File: src/rtl/external_bus_interface_pkg.sv
`default_nettype none
// ============================================================================
//  Module  : external_bus_interface_pkg
//  Purpose : Shared definitions for the external bus interface: FSM state
//            encoding, the NOP opcode that is presented to the core while no
//            valid read data exists, and the expected mux_oe values for each
//            bus direction.
//  Ports   : (package, none)
//  Rev     : 1.0  initial release
// ============================================================================
package external_bus_interface_pkg;

    typedef enum logic [1:0] {
        EBI_IDLE    = 2'd0,
        EBI_CAPTURE = 2'd1,
        EBI_REQ     = 2'd2
    } ebi_state_t;

    localparam logic [7:0] c_NOP_OPCODE = 8'hEA;
    localparam logic [7:0] c_OE_READ    = 8'h00;
    localparam logic [7:0] c_OE_WRITE   = 8'hFF;

    // The core drives uio only on writes, so a read must show all-inputs and
    // a write all-outputs; anything else means the phase framing is broken.
    function automatic logic oe_mismatch(input logic rw, input logic [7:0] oe);
        return rw ? (oe != c_OE_READ) : (oe != c_OE_WRITE);
    endfunction

endpackage
`default_nettype wire

File: src/rtl/external_bus_interface_if.sv
`default_nettype none
// ============================================================================
//  Module  : external_bus_interface_if
//  Purpose : valid/ready memory request channel between the external bus
//            interface (master) and a memory (slave).
//  Signals : mem_valid  request pending
//            mem_we     1 = write
//            mem_addr   16-bit transaction address
//            mem_wdata  write data
//            mem_ready  memory accepts/completes the request
//            mem_rdata  read data, valid with mem_valid & mem_ready & ~mem_we
//  Rev     : 1.0  initial release
// ============================================================================
interface external_bus_interface_if;

    logic        mem_valid;
    logic        mem_we;
    logic [15:0] mem_addr;
    logic [7:0]  mem_wdata;
    logic        mem_ready;
    logic [7:0]  mem_rdata;

    modport master (
        output mem_valid,
        output mem_we,
        output mem_addr,
        output mem_wdata,
        input  mem_ready,
        input  mem_rdata
    );

    modport slave (
        input  mem_valid,
        input  mem_we,
        input  mem_addr,
        input  mem_wdata,
        output mem_ready,
        output mem_rdata
    );

endinterface
`default_nettype wire

File: src/rtl/external_bus_interface_phase_detect.sv
`default_nettype none
// ============================================================================
//  Module  : external_bus_interface_phase_detect
//  Purpose : Registers the CPU phase level and produces single-clk rise/fall
//            pulses. phase is generated on clk, so no synchroniser is used.
//  Ports   : clk    fast system clock
//            rst_n  asynchronous active-low reset
//            phase  clk_cpu level
//            rise   phase & ~phase_q
//            fall   ~phase & phase_q
//  Rev     : 1.0  initial release
// ============================================================================
module external_bus_interface_phase_detect (
    input  logic clk,
    input  logic rst_n,
    input  logic phase,
    output logic rise,
    output logic fall
);

    logic r_phase_q;

    always_ff @(posedge clk or negedge rst_n) begin
        if (!rst_n) begin
            r_phase_q <= 1'b0;
        end else begin
            r_phase_q <= phase;
        end
    end

    assign rise = phase & ~r_phase_q;
    assign fall = ~phase & r_phase_q;

endmodule
`default_nettype wire

File: src/rtl/external_bus_interface.sv
`default_nettype none
// ============================================================================
//  Module  : external_bus_interface
//  Purpose : Rebuilds one 16-bit bus transaction per CPU cycle from the
//            time-multiplexed 6502 pin stream and issues it to memory over a
//            valid/ready handshake; read data is returned on cpu_rdata.
//  Ports   : clk, rst_n            fast clock, async active-low reset
//            phase                 clk_cpu level (0 = addr-lo/rw, 1 = addr-hi/data)
//            mux_addr/data/oe      core uo_out / uio_out / uio_oe
//            mem (master modport)  memory request channel
//            cpu_rdata             data to core uio_in
//            busy                  transaction outstanding
//            late_err              sticky: phase edge while transaction open
//            protocol_err          sticky: mux_oe inconsistent with rw
//            err_clr               synchronous clear of sticky errors
//            timeout_err           sticky timeout (EBI_TIMEOUT_EN only)
//  Config  : `define EBI_TIMEOUT_EN to abort requests that stay unanswered
//            for TIMEOUT_CYCLES clk.
//  Rev     : 1.0  initial release
// ============================================================================
module external_bus_interface
    import external_bus_interface_pkg::*;
#(
    parameter logic [7:0] RDATA_RESET = c_NOP_OPCODE
`ifdef EBI_TIMEOUT_EN
    ,
    parameter int TIMEOUT_CYCLES = 6
`endif
) (
    input  logic                           clk,
    input  logic                           rst_n,
    input  logic                           phase,
    input  logic [7:0]                     mux_addr,
    input  logic [7:0]                     mux_data,
    input  logic [7:0]                     mux_oe,
    external_bus_interface_if.master       mem,
    output logic [7:0]                     cpu_rdata,
    output logic                           busy,
    output logic                           late_err,
    output logic                           protocol_err,
`ifdef EBI_TIMEOUT_EN
    output logic                           timeout_err,
`endif
    input  logic                           err_clr
);

    logic       w_rise;
    logic       w_fall;
    logic [7:0] r_lo_addr;
    logic       r_rw;
    ebi_state_t r_state;

`ifdef EBI_TIMEOUT_EN
    localparam int         c_TMO_W    = 8;
    localparam logic [7:0] c_TMO_LAST = c_TMO_W'(TIMEOUT_CYCLES - 1);
    logic [c_TMO_W-1:0]    r_tmo_cnt;
`endif

    external_bus_interface_phase_detect u_phase_detect (
        .clk   (clk),
        .rst_n (rst_n),
        .phase (phase),
        .rise  (w_rise),
        .fall  (w_fall)
    );

    // Low-phase sampler: the last sample before phase rises is the one the
    // transaction uses, which tolerates pins settling late in the low phase.
    always_ff @(posedge clk or negedge rst_n) begin
        if (!rst_n) begin
            r_lo_addr <= 8'h00;
            r_rw      <= 1'b0;
        end else if (!phase) begin
            r_lo_addr <= mux_addr;
            r_rw      <= mux_data[0];
        end
    end

    // Error-flag updates are written after the err_clr clear so that a new
    // error event in the same clk overrides the clear.
    always_ff @(posedge clk or negedge rst_n) begin
        if (!rst_n) begin
            r_state        <= EBI_IDLE;
            mem.mem_valid  <= 1'b0;
            mem.mem_we     <= 1'b0;
            mem.mem_addr   <= 16'h0000;
            mem.mem_wdata  <= 8'h00;
            cpu_rdata      <= RDATA_RESET;
            busy           <= 1'b0;
            late_err       <= 1'b0;
            protocol_err   <= 1'b0;
`ifdef EBI_TIMEOUT_EN
            timeout_err    <= 1'b0;
            r_tmo_cnt      <= '0;
`endif
        end else begin
            if (err_clr) begin
                late_err     <= 1'b0;
                protocol_err <= 1'b0;
`ifdef EBI_TIMEOUT_EN
                timeout_err  <= 1'b0;
`endif
            end

            case (r_state)
                EBI_IDLE: begin
                    if (w_rise) begin
                        r_state <= EBI_CAPTURE;
                    end
                end

                EBI_CAPTURE: begin
                    mem.mem_addr  <= {mux_addr, r_lo_addr};
                    mem.mem_we    <= ~r_rw;
                    mem.mem_wdata <= r_rw ? 8'h00 : mux_data;
                    mem.mem_valid <= 1'b1;
                    busy          <= 1'b1;
                    r_state       <= EBI_REQ;
`ifdef EBI_TIMEOUT_EN
                    r_tmo_cnt     <= '0;
`endif
                    if (oe_mismatch(r_rw, mux_oe)) begin
                        protocol_err <= 1'b1;
                    end
                    // Only possible with a one-clk high phase.
                    if (w_fall) begin
                        late_err <= 1'b1;
                    end
                end

                EBI_REQ: begin
                    // A phase edge here means the core has moved on before the
                    // memory answered; a rising edge's new cycle is dropped
                    // because IDLE will not see that rise again.
                    if (w_fall || w_rise) begin
                        late_err <= 1'b1;
                    end
                    if (mem.mem_ready) begin
                        mem.mem_valid <= 1'b0;
                        busy          <= 1'b0;
                        if (!mem.mem_we) begin
                            cpu_rdata <= mem.mem_rdata;
                        end
                        r_state <= EBI_IDLE;
                    end
`ifdef EBI_TIMEOUT_EN
                    else if (r_tmo_cnt == c_TMO_LAST) begin
                        mem.mem_valid <= 1'b0;
                        busy          <= 1'b0;
                        if (!mem.mem_we) begin
                            cpu_rdata <= c_NOP_OPCODE;
                        end
                        timeout_err <= 1'b1;
                        r_state     <= EBI_IDLE;
                    end else begin
                        r_tmo_cnt <= r_tmo_cnt + 1'b1;
                    end
`endif
                end

                default: begin
                    r_state <= EBI_IDLE;
                end
            endcase
        end
    end

endmodule
`default_nettype wire
File: src/flat_wrapper.sv
// flat-port wrapper written by rule: the top's interface ports become plain ports
module external_bus_interface_flat import external_bus_interface_pkg::*;
#(
    parameter logic [7:0] RDATA_RESET = c_NOP_OPCODE

)
  (clk, rst_n, phase, mux_addr, mux_data, mux_oe, cpu_rdata, busy, late_err, protocol_err, err_clr, mem_mem_valid, mem_mem_we, mem_mem_addr, mem_mem_wdata, mem_mem_ready, mem_mem_rdata);
  external_bus_interface_if mem_i ();
  input  logic clk;
  input  logic rst_n;
  input  logic phase;
  input  logic [7:0] mux_addr;
  input  logic [7:0] mux_data;
  input  logic [7:0] mux_oe;
  output logic [7:0] cpu_rdata;
  output logic busy;
  output logic late_err;
  output logic protocol_err;
  input  logic err_clr;
  output wire logic [$bits(mem_i.mem_valid)-1:0] mem_mem_valid;
  output wire logic [$bits(mem_i.mem_we)-1:0] mem_mem_we;
  output wire logic [$bits(mem_i.mem_addr)-1:0] mem_mem_addr;
  output wire logic [$bits(mem_i.mem_wdata)-1:0] mem_mem_wdata;
  input wire logic [$bits(mem_i.mem_ready)-1:0] mem_mem_ready;
  input wire logic [$bits(mem_i.mem_rdata)-1:0] mem_mem_rdata;
  assign mem_mem_valid = mem_i.mem_valid;
  assign mem_mem_we = mem_i.mem_we;
  assign mem_mem_addr = mem_i.mem_addr;
  assign mem_mem_wdata = mem_i.mem_wdata;
  assign mem_i.mem_ready = mem_mem_ready;
  assign mem_i.mem_rdata = mem_mem_rdata;
  external_bus_interface #(.RDATA_RESET(RDATA_RESET)) u_core (.clk(clk), .rst_n(rst_n), .phase(phase), .mux_addr(mux_addr), .mux_data(mux_data), .mux_oe(mux_oe), .mem(mem_i), .cpu_rdata(cpu_rdata), .busy(busy), .late_err(late_err), .protocol_err(protocol_err), .err_clr(err_clr));
endmodule
File: config.mk
export PLATFORM = asap7
export DESIGN_NAME = external_bus_interface_flat
export DESIGN_NICKNAME = d
export VERILOG_FILES = /design/src/rtl/external_bus_interface_pkg.sv /design/src/rtl/external_bus_interface_if.sv /design/src/rtl/external_bus_interface_phase_detect.sv /design/src/rtl/external_bus_interface.sv /design/src/flat_wrapper.sv
export SDC_FILE = /design/constraint.sdc
export NUM_CORES = 1
export LEC_CHECK = 0
export BUFFER_PORTS_ARGS = -buffer_cell BUFx3_ASAP7_75t_R
export CAP_MARGIN = 20
export CORE_MARGIN = 2
export CORE_UTILIZATION = 47
export CORNER = TC
export DETAILED_ROUTE_END_ITERATION = 12
export PLACE_DENSITY = 0.77
export SETUP_SLACK_MARGIN = 50.0
export SLEW_MARGIN = 20
export SYNTH_ARGS = -nofsm -noshare
export SYNTH_HDL_FRONTEND = slang
export SYNTH_SLANG_ARGS = --single-unit
File: constraint.sdc
# times in ps, capacitances in fF
create_clock -name clk -period 210 [get_ports clk]
set_input_delay 10.5 -clock clk [delete_from_list [all_inputs] [get_ports clk]]
set_output_delay 10.5 -clock clk [all_outputs]
set_load 0.5 [all_outputs]
Word-level counts from Yosys, hierarchy flattened

Index checks and enable logic that the tools add are counted.

Bitwise logic cells: 6
Multiplexer cells: 14
Equality and inequality tests: 5
Reductions and logical operators: 7

Operators by type and width:

| operator             | number |
|---|---|
| $mux W1              | 8 |
| $mux W8              | 1 |
| $ne A8 B8 Y1 const B | 1 |
| $reduce_bool A8 Y1   | 1 |
| $pmux W2 S3          | 1 |
| $mux W2              | 2 |
| $not A1 Y1           | 4 |
| $pmux W1 S2          | 2 |
| $reduce_and A2 Y1    | 2 |
| $reduce_and A3 Y1    | 1 |
| $and A1 B1 Y1        | 2 |
| $eq A2 B1 Y1 const B | 1 |
| $eq A2 B2 Y1 const B | 1 |
| $logic_not A2 Y1     | 1 |
| $ne A2 B1 Y1 const B | 1 |
| $ne A2 B2 Y1 const B | 1 |
| $reduce_bool A2 Y1   | 1 |
| $logic_or A1 B1 Y1   | 1 |

Register bits after elaboration: 48

Depth between registers and ports, before layout

Gate-level depths: netlist of the first run.

Word-level depth: 5
Depth in mapped cells: 4

Modules after synthesis

Synthesis of the first run repeated with hierarchy kept, for this count alone.

Cell total of the unflattened synthesis: 216
Area total of the unflattened synthesis: 31.668 um^2

By module, submodules not included:

| module                              | area each (um^2) | cells an instance | times used |
|---|---|---|---|
| external_bus_interface              | 31.012           | 212               | 1 |
| external_bus_interface_phase_detect | 0.656            | 4                 | 1 |

Worst setup path after synthesis of the first run

No wires, ideal clock.

Path kind: reg-to-reg
From: reg u_core.r_state[1]
To: reg u_core.cpu_rdata[6]
Arrival time: 188.1 ps
Data required time: 191.2 ps
Slack: 3.1 ps
Stages on the path, launching flop included: 5
Buffers on the path: 1
Path through: DFFASRHQNx1 INVx2 BUFx3 AND5x1 AO21x2

Word-level cells in the longest chain between the ends: 2

RTL lines:

| item                               | RTL line                      | text |
|---|---|---|
| from (decl)                        | external_bus_interface.sv:51  | `ebi_state_t r_state;` |
| from (signal assigned)             | external_bus_interface.sv:83  | `r_state <= EBI_IDLE;` |
| from (signal assigned)             | external_bus_interface.sv:108 | `r_state <= EBI_CAPTURE;` |
| from (signal assigned)             | external_bus_interface.sv:118 | `r_state <= EBI_REQ;` |
| $eq A2 B2 Y1                       | external_bus_interface.sv:105 | `case (r_state)` |
| $reduce_and A3 Y1 (no source line) | -                             |  |
| to (signal assigned)               | external_bus_interface.sv:142 | `cpu_rdata <= mem.mem_rdata;` |
| to (decl)                          | external_bus_interface.sv:37  | `output logic [7:0] cpu_rdata,` |

No other way between the ends.
A chain may end at the register's enable or synchronous reset.

Worst setup path after layout of the first run

From: reg u_core.r_state[0]
To: reg, netlist name u_core.mem.mem_wdata[2]

Word-level cells in the longest chain between the ends: 1

RTL lines:

| item         | RTL line |
|---|---|
| $eq A2 B1 Y1 | external_bus_interface.sv:105 |

No other way between the ends.

==> flow_summary.ini, run 1 <==
[clock_network]
cts_tree = done
clk_pin_slew_ps = 43
htree_num_levels = 2
cts-root-buf = BUFx2
cts_sinks = 48
cts_made_buffers = 5
clkLatencyLatePin_ps = 57
cts_buffer_depth = 2

[floorplan]
row_count = 29
die_area_um2 = 148
io_pins = 74
die_h_um = 12.2
die_w_um = 12.2
coreArea_um2 = 63.4
start_util_pct = 49.6

[grt]
grt_pass1_vias = 2654
grt_start_max_net_pins = 35
grt.total_usage_pct = 6.68
grt_pass1_wl_mm = 1.30
grt_overflow_total = 0

[drt]
drt-m2-wl_um = 268
ant_nets = 0
wl_per_cell_um = 1.73
wl_m4_um = 79
viasPerCell = 5.87
routed_wl_um = 841
wl_m3_um = 436
drc_errors = 0
drt-initial-drc-count = 71
dr.pass1.iters = 4
highest_layer = M5
vias = 2852

[placement]
dp_cells = 387
place_congestion = 0.557
portBuffers = 73
hpwl_um = 553

[worst_hold_path]
hold_class = primary input to async pin

[layout]
nFillCells = 288
final_cells = 486
areaGrowthSynthToFinish_pct = 58.8
antenna_cells = 0
layout.nets = 464
drive_above_1_share_pct = 49.5

[power]
power_switching_mw = 0.278
power.total_mw = 0.938
sequentialPowerShare_pct = 38.7
powerDensity_mw_per_mm2 = 18800
combPwrFrac_pct = 46.8
p_int_mw = 0.660
power_frac_clock_pct = 14.4
p_leak_nw = 38.0
switching_share_pct = 29.7
vdd_drop_max_v = 0.00480

[critical_path]
critical_path.max_stage_delay_ps = 79
crit_path_start_kind = register
crit_type = register to register
path_cells = INVx3, BUFx12f, AND4x1, AO21x1
arrival_ps = 234
slowest_stage = DFFASRHQNx1
cp-end-kind = register
cp.required_ps = 251
worstPathMaxFanout = 9

[yosys]
synth_top_area_share_pct = 57.9
syn_area_um2 = 31.4
yosysUniqueCellTypes = 27
ys_seq_elements = 48
syn_inst = 212
async_flop_share_pct = 100
synth_ff_type = DFFASRHQNx1
ys_seq_area_share_pct = 57.9
yosys.area.top_type = DFFASRHQNx1
yosysMostFrequentCell = DFFASRHQNx1
synth_common_cells = DFFASRHQNx1, INVx1, AO21x1, AND4x1, OR3x1
yosys_warnings = 1
synth_area_per_cell_um2 = 0.148
ys_top_cells_by_area = DFFASRHQNx1, AO21x1, INVx1

[timing]
period_share_pct = 92.0
rsz0062_at_grt = true
tns_ps = 0
post-route-min-period_ps = 193
setup_viol = 0
max_freq_mhz = 5180
slew_headroom_pct = 44.9
skew_ps = 5.99
tightestPinTransition_ps = 176
hold_viol = 0
drv_slew = 0

[run_status]
status = finished, final reports clean

[flow_run]
drv_cap = 0
metrics by stage:
| step | hold slack [ps] | util [%] | cell area (um2) | setup WS (ps) |
|---|---|---|---|---|
| 3_3_place_gp | 26.0 | 65.8 | 41.7 | 9.44 |
| 3_5_place_dp | 25.9 | 65.8 | 41.7 | 6.64 |
| 4_1_cts | 0.0355 | 76.4 | 48.4 | 19.8 |
| 5_1_grt | 0.205 | 78.7 | 49.9 | 14.6 |
| 6_report | 1.26 | 78.7 | 49.9 | 16.8 |
| 2_1_floorplan | -16.2 | - | 33.8 | 13.4 |
state kept, by name, summed over array words and instances, names as in the netlist:
name                             cells
u_core.mem.mem_addr                 16
u_core.mem.mem_wdata                 8
u_core.u_phase_detect.r_phase_q      1
u_core.r_rw                          1
u_core.r_state                       2
u_core.late_err                      1
u_core.r_lo_addr                     8
u_core.mem.mem_we                    1
u_core.busy                          1
u_core.protocol_err                  1
u_core.cpu_rdata                     8
timing repair:
item,4_1_cts,5_1_grt
setup buffers,16,13
hold buffers,57,3
endpoints found under the setup margin,74,75
gates cloned,1,1
pin swaps,4,2
gates resized for setup,8,2
endpoints found under the hold margin,73,3
worst max-delay path, delay by kind of cell, from the launching register on:
family,cells,cell delay (ps)
flops,1,79
buf+inv,2,47
simple gates,1,30
compound gates,1,18
cells by family after synthesis:
logic type / after synthesis / share of synthesized area [%]
AO/OA/AOI/OAI: 46 / 14.2
XOR/XNOR: 1 / 0.510
buffers and inverters: 60 / 9.97
flip-flops: 48 / 57.9
other: 1 / 0.139
AND/OR/NAND/NOR: 56 / 17.3
final timing paths:
kind | start | end | slack, ps | cells after the start
max | u_core.r_state[0] | u_core.mem.mem_wdata[2] | 17 | 4
min | rst_n | u_core.mem.mem_addr[8] | 1 | 5
max reg2reg | u_core.r_state[0] | u_core.mem.mem_wdata[2] | 17 | 4
min reg2reg | u_core.mem.mem_addr[6] | u_core.mem.mem_addr[6] | 55 | 1
max in group asynchronous | rst_n | u_core.cpu_rdata[5] | 87 | 5
min in group clk | mem_mem_rdata[1] | u_core.cpu_rdata[1] | 3 | 4
layout make-up:
type	count	area [um2]	share of cell area, %
flip-flops and latches	48	18.2	36.4
repair buffers	172	14.8	29.5
multi-input cells	103	10.2	20.5
inverters	48	2.17	4.35
tie cells	48	2.10	4.20
well taps	58	1.69	3.39
clock buffers	7	0.642	1.28
clock inverters	1	0.0729	0.146
repair inverters	1	0.0583	0.117
layer usage:
metal	GRT usage, %	vias to the layer above
M1	-	1081
M2	13.0	1529
M3	14.2	187
M4	2.42	55
M5	2.86	0
M6	0	0
M7	0	-
placed cells by master, fill, tap and decap left out:
cell / instances
BUFx3: 104
BUFx2: 66
DFFASRHQNx1: 48
TIEHIx1: 48
INVx1: 45
AO21x1: 24
AND4x1: 12
OR3x1: 10
OA21x2: 9
AND3x1: 9
AND2x2: 8
AO21x2: 8
AND5x1: 7
BUFx6f: 7
NAND2x1: 4
INVx3: 3
INVx2: 2
OR4x1: 2
NAND3x1: 1
AO32x1: 1
NOR2x1: 1
XOR2x2: 1
AO221x1: 1
OR4x2: 1
AND5x2: 1
OAI21x1: 1
AOI22x1: 1
AOI21x1: 1
BUFx10: 1
BUFx12f: 1
power by group through the flow:
stage	Clock (mW)	Combinational (mW)	Sequential [mW]
global route	0.143	0.464	0.366
detailed placement	0	0.325	0.374
CTS	0.136	0.398	0.363
finish	0.135	0.439	0.363
global placement	0	0.323	0.372
floorplan	0	0.168	0.373
(Power assumes the default switching activity.)
==> run 2: changes to the inputs <==
CORE_UTILIZATION = 49   (was 47)
CTS_BUF_LIST = BUFx2_ASAP7_75t_R BUFx4_ASAP7_75t_R BUFx8_ASAP7_75t_R   (was not set)
PLACE_DENSITY = 0.8   (was 0.77)
REMOVE_ABC_BUFFERS = 1   (was not set)
==> run 2 against run 1 <==
Sequential power hardly changed. Highest routed layer unchanged. Wire length fell by 2.1%. Worst hold slack improved by 0.19 ps. Final cell count shrank 3.1%. Largest cell class unchanged. Non-clock buffer count shrank 13. Clock skew down 0.79 ps. Fmax decreased by 0.80%. Critical endpoint is now u_core.mem.mem_wdata[7]. Core utilization decreased by 1.0 points. Power is 6.3% lower. Via count is 2.0% lower.
==> flow_summary.ini, run 2 (synthesis results as in run 1) <==
[worst_hold_path]
hold_depth = 4
min_to = u_core.busy
min_from = mem_mem_ready
hold_class = primary input to register

[floorplan]
start_util_pct = 50.6
die_area_um2 = 144
io_pins = 74
coreArea_um2 = 62.2
die_w_um = 12.0
row_count = 29
die_h_um = 12.0

[timing]
slew_headroom_pct = 54.3
skew_ps = 5.20
drv_slew = 0
rsz0062_at_grt = true
tns_ps = 0
fin_ws_ps = 15.2
hold_viol = 0
period_share_pct = 92.8
tightestPinTransition_ps = 146
max_freq_mhz = 5130
setup_viol = 0
post-route-min-period_ps = 195

[critical_path]
cp.required_ps = 248
cp.buffers_inverters = 2
r2r-end = u_core.mem.mem_wdata[7]
arrival_ps = 233
slowest_stage = DFFASRHQNx1
critPathTopFamily = flip-flops
rr_worst_depth = 4
rrSetupSlack_ps = 15
crit_type = register to register
crit_path_start_kind = register
cp-end-kind = register
path_cells = INVx3, BUFx12f, AND4x1, AO21x1
worstPathMaxFanout = 17
r2r-start = u_core.r_state[0]
critical_path.max_stage_delay_ps = 80

[layout]
largest_register_ffs = 16
layout.nets = 451
drive_above_1_share_pct = 47.5
antenna_cells = 0
top_register = u_core.mem.mem_addr
areaGrowthSynthToFinish_pct = 53.6
layout_common_cells = BUFx3, BUFx2, DFFASRHQNx1, TIEHIx1, INVx1
final_common_cell = BUFx3

[grt]
grt_start_max_net_pins = 34
grt_overflow_total = 0
grt_pass1_vias = 2625
grt.total_usage_pct = 6.74
grt_pass1_wl_mm = 1.29

[placement]
place_congestion = 0.530
place_ws_ps = -8.76
hpwl_um = 543
portBuffers = 73

[power]
vdd_drop_max_v = 0.00449
powerDensity_mw_per_mm2 = 18200
p_leak_nw = 35.8

[drt]
wl_per_cell_um = 1.75
wl_m3_um = 416
drc_errors = 0
dr.pass1.iters = 4
vias = 2796
drt-initial-drc-count = 79
drt-m2-wl_um = 262
ant_nets = 0
viasPerCell = 5.94
wl_m4_um = 95
routed_wl_um = 823

[clock_network]
htree_num_levels = 2
cts_tree = done
cts_buffer_depth = 2
cts-root-buf = BUFx2
clkLatencyLatePin_ps = 54
cts_sinks = 48
clk_pin_slew_ps = 42
cts_made_buffers = 5

[run_status]
status = finished, final reports clean

[flow_run]
drv_cap = 0
[run 2: repair_timing]
item | CTS | global route
setup buffers | 13 | 8
hold buffers | 52 | 5
pin swaps | 0 | 1
endpoints found under the setup margin | 73 | 75
endpoints found under the hold margin | 77 | 5
resized for setup | 7 | 4
gates cloned | 0 | 1
[run 2: stage by stage]
stage                     util [%]  area (um2)  hold slack, ps  total power [mW]  std cells
after detailed placement      66.6        41.4            26.9             0.697        386
after global routing          77.7        48.3           0.278             0.913        471
final                         77.7        48.3            1.45             0.879        471
after floorplan                  -        32.5           -16.2             0.529        247
after global placement        66.6        41.4            26.7             0.693        386
after CTS                     75.7        47.1           0.187             0.857        457
[run 2: worst register-to-register path: cells and delay by family (launching register included)]
family                 cells  stage delay (ps)
DFF                        1               80
buffers and inverters      2               48
and+or+nand+nor            1               34
AOI/OAI and AO/OA          1               17
[run 2: worst max path at each step]
stage / start / endpoint / cells past startpoint
after floorplan: u_core.r_state[0] / u_core.mem.mem_addr[10] / 3
after global placement: u_core.r_state[1] / u_core.cpu_rdata[1] / 3
after detailed placement: u_core.r_state[1] / u_core.cpu_rdata[1] / 3
after CTS: u_core.r_state[0] / u_core.mem.mem_wdata[3] / 4
after global routing: u_core.r_state[0] / u_core.mem.mem_wdata[7] / 4
final: u_core.r_state[0] / u_core.mem.mem_wdata[7] / 4
[run 2: routing by layer]
layer	global-route usage (%)	vias up	part of all wire [%]
M1	-	1054	-
M2	12.6	1487	32
M3	14.4	197	51
M4	3.62	58	12
M5	2.19	0	6.0
M6	0	0	0
M7	0	-	0
[run 2: layout make-up]
type / instances / area (um2)
inverter: 48 / 2.22
sequential: 48 / 18.2
timing repair buffer: 159 / 13.5
tie: 48 / 2.10
tap: 58 / 1.69
multi-input combinational: 104 / 10.2
clock buffer: 5 / 0.365
fill: 309 / 13.8
clock inverter: 1 / 0.0729
[run 2: where the power goes]
part           total, mW  switching (mW)  internal, mW
clock network      0.106          0.0795        0.0266
logic              0.409           0.160         0.249
registers          0.363          0.0267         0.337
==> run 3: changes to the inputs <==
CORE_UTILIZATION = 47   (was 49)
CTS_BUF_LIST = not set   (was BUFx2_ASAP7_75t_R BUFx4_ASAP7_75t_R BUFx8_ASAP7_75t_R)
HOLD_SLACK_MARGIN = 12.0   (was not set)
PLACE_DENSITY = 0.77   (was 0.8)
==> run 3 against run 2 <==
Wire length rose by 5.5%. Design area grew 4.9%. Critical path type unchanged. Clock-buffer cell count up 3. Clock power grew 22%. Core utilization up 2.1 points. Final cell count grew 5.7%. Fmax decreased by 4.8%.
==> flow_summary.ini, run 3 (synthesis results as in run 1) <==
[layout]
areaGrowthSynthToFinish_pct = 61.1
drive_above_1_share_pct = 51.1
antenna_cells = 0
finish.utilization_pct = 79.9
stdcell_area_um2 = 50.7
largest_register_ffs = 16
layout_common_cells = BUFx3, BUFx2, DFFASRHQNx1, TIEHIx1, INVx1
layout.nets = 476
final_common_cell = BUFx3
nFillCells = 292
top_register = u_core.mem.mem_addr

[timing]
drv_slew = 0
rsz0062_at_grt = true
tightestPinTransition_ps = 130
setup_viol = 0
skew_ps = 4.51
hold_viol = 0
period_share_pct = 97.5
max_freq_mhz = 4890
slew_headroom_pct = 59.4
tns_ps = 0
post-route-min-period_ps = 205

[drt]
ant_nets = 0
vias = 2896
wl_per_cell_um = 1.74
drt-initial-drc-count = 70
drc_errors = 0
routed_wl_um = 868
viasPerCell = 5.82
wl_m3_um = 429
wl_m4_um = 112
drt-m2-wl_um = 270
dr.pass1.iters = 3

[critical_path]
critical_path.max_stage_delay_ps = 83
path_cells = BUFx3, OR4x2, AO21x2
rrSetupSlack_ps = 5
rr_worst_depth = 3
worstPathMaxFanout = 8
slowest_stage = DFFASRHQNx1
crit_type = register to register
cp.required_ps = 262
arrival_ps = 256
critPathTopFamily = flip-flops
cp-end-kind = register
worst-path-stages = 3
crit_path_start_kind = register
cp.buffers_inverters = 1

[floorplan]
start_util_pct = 49.6
row_count = 29
die_area_um2 = 148
die_w_um = 12.2
die_h_um = 12.2
coreArea_um2 = 63.4
io_pins = 74

[worst_hold_path]
hold_depth = 5
hold_class = primary input to register

[placement]
place_congestion = 0.530
portBuffers = 73
hpwl_um = 551
place_area_um2 = 41.4

[power]
powerDensity_mw_per_mm2 = 18300
p_leak_nw = 38.8
power.total_mw = 0.928
vdd_drop_max_v = 0.00545

[grt]
grt.total_usage_pct = 6.97
grt_pass1_wl_mm = 1.37
grt_overflow_total = 0
grt_pass1_vias = 2767
grt_start_max_net_pins = 28

[clock_network]
cts_made_buffers = 5
htree_num_levels = 2
cts_buffer_depth = 2
cts_sinks = 48
cts_tree = done
clk_pin_slew_ps = 41
clkLatencyLatePin_ps = 55
cts-root-buf = BUFx2

[run_status]
status = finished, final reports clean

[flow_run]
drv_cap = 0
-- run 3: cell types whose count changed in the layout (fill, tap and decap cells not counted), sizes merged --
cell  delta
AND2     -1
BUF     +29
INV      -1
-- run 3: report_power, final --
group / internal, mW / switching, mW
sequential: 0.337 / 0.0294
combinational: 0.268 / 0.166
clock: 0.0495 / 0.0793
total: 0.654 / 0.274
-- run 3: final cells by class --
type                    instances  area [um2]  area share, %
flip-flops and latches         48        18.2           35.9
tie cells                      48        2.10           4.14
repair buffers                185        15.6           30.8
multi-input cells             103        10.2           20.1
well taps                      58        1.69           3.34
clock buffers                   8       0.685           1.35
inverters                      48        2.17           4.29
-- run 3: path summary, 6_finish.rpt --
kind	startpoint	end
worst max register to register	u_core.r_state[1]	u_core.cpu_rdata[3]
min in group asynchronous	rst_n	u_core.mem.mem_addr[9]
max in group asynchronous	rst_n	u_core.cpu_rdata[7]
worst min register to register	u_core.protocol_err	u_core.protocol_err
worst min-delay path	mux_data[7]	u_core.mem.mem_wdata[7]
worst max-delay path	u_core.r_state[1]	u_core.cpu_rdata[3]
-- run 3: layer usage --
layer | share of wire, % | up-vias | GRT usage [%]
M7 | 0 | - | 0
M6 | 0 | 0 | 0
M5 | 6.3 | 0 | 2.43
M4 | 13 | 51 | 3.13
M3 | 49 | 219 | 14.8
M2 | 31 | 1521 | 13.6
M1 | - | 1105 | -
-- run 3: repair_timing --
| item | in CTS | in global routing |
|---|---|---|
| resized for setup | 15 | 5 |
| cloned | 3 | 1 |
| setup buffers | 17 | 9 |
| endpoints found under the hold margin | 87 | 3 |
| pin swaps | 11 | 6 |
| endpoints found under the setup margin | 74 | 75 |
| hold buffers | 71 | 3 |
-- run 3: worst reg2reg max path: stages, from the launching register on --
cell and delay, ps:
DFFASRHQNx1 83, BUFx3 34, OR4x2 55, AO21x2 31
-- run 3: stage by stage --
step / setup WS [ps] / cells / hold slack (ps)
detailed placement: 10.8 / 386 / 23.9
CTS: 10.5 / 485 / 12.2
global placement: 12.8 / 386 / 24.3
floorplan: -69.1 / 247 / -16.2
global route: 1.58 / 498 / 12.4
finish: 5.29 / 498 / 13.3
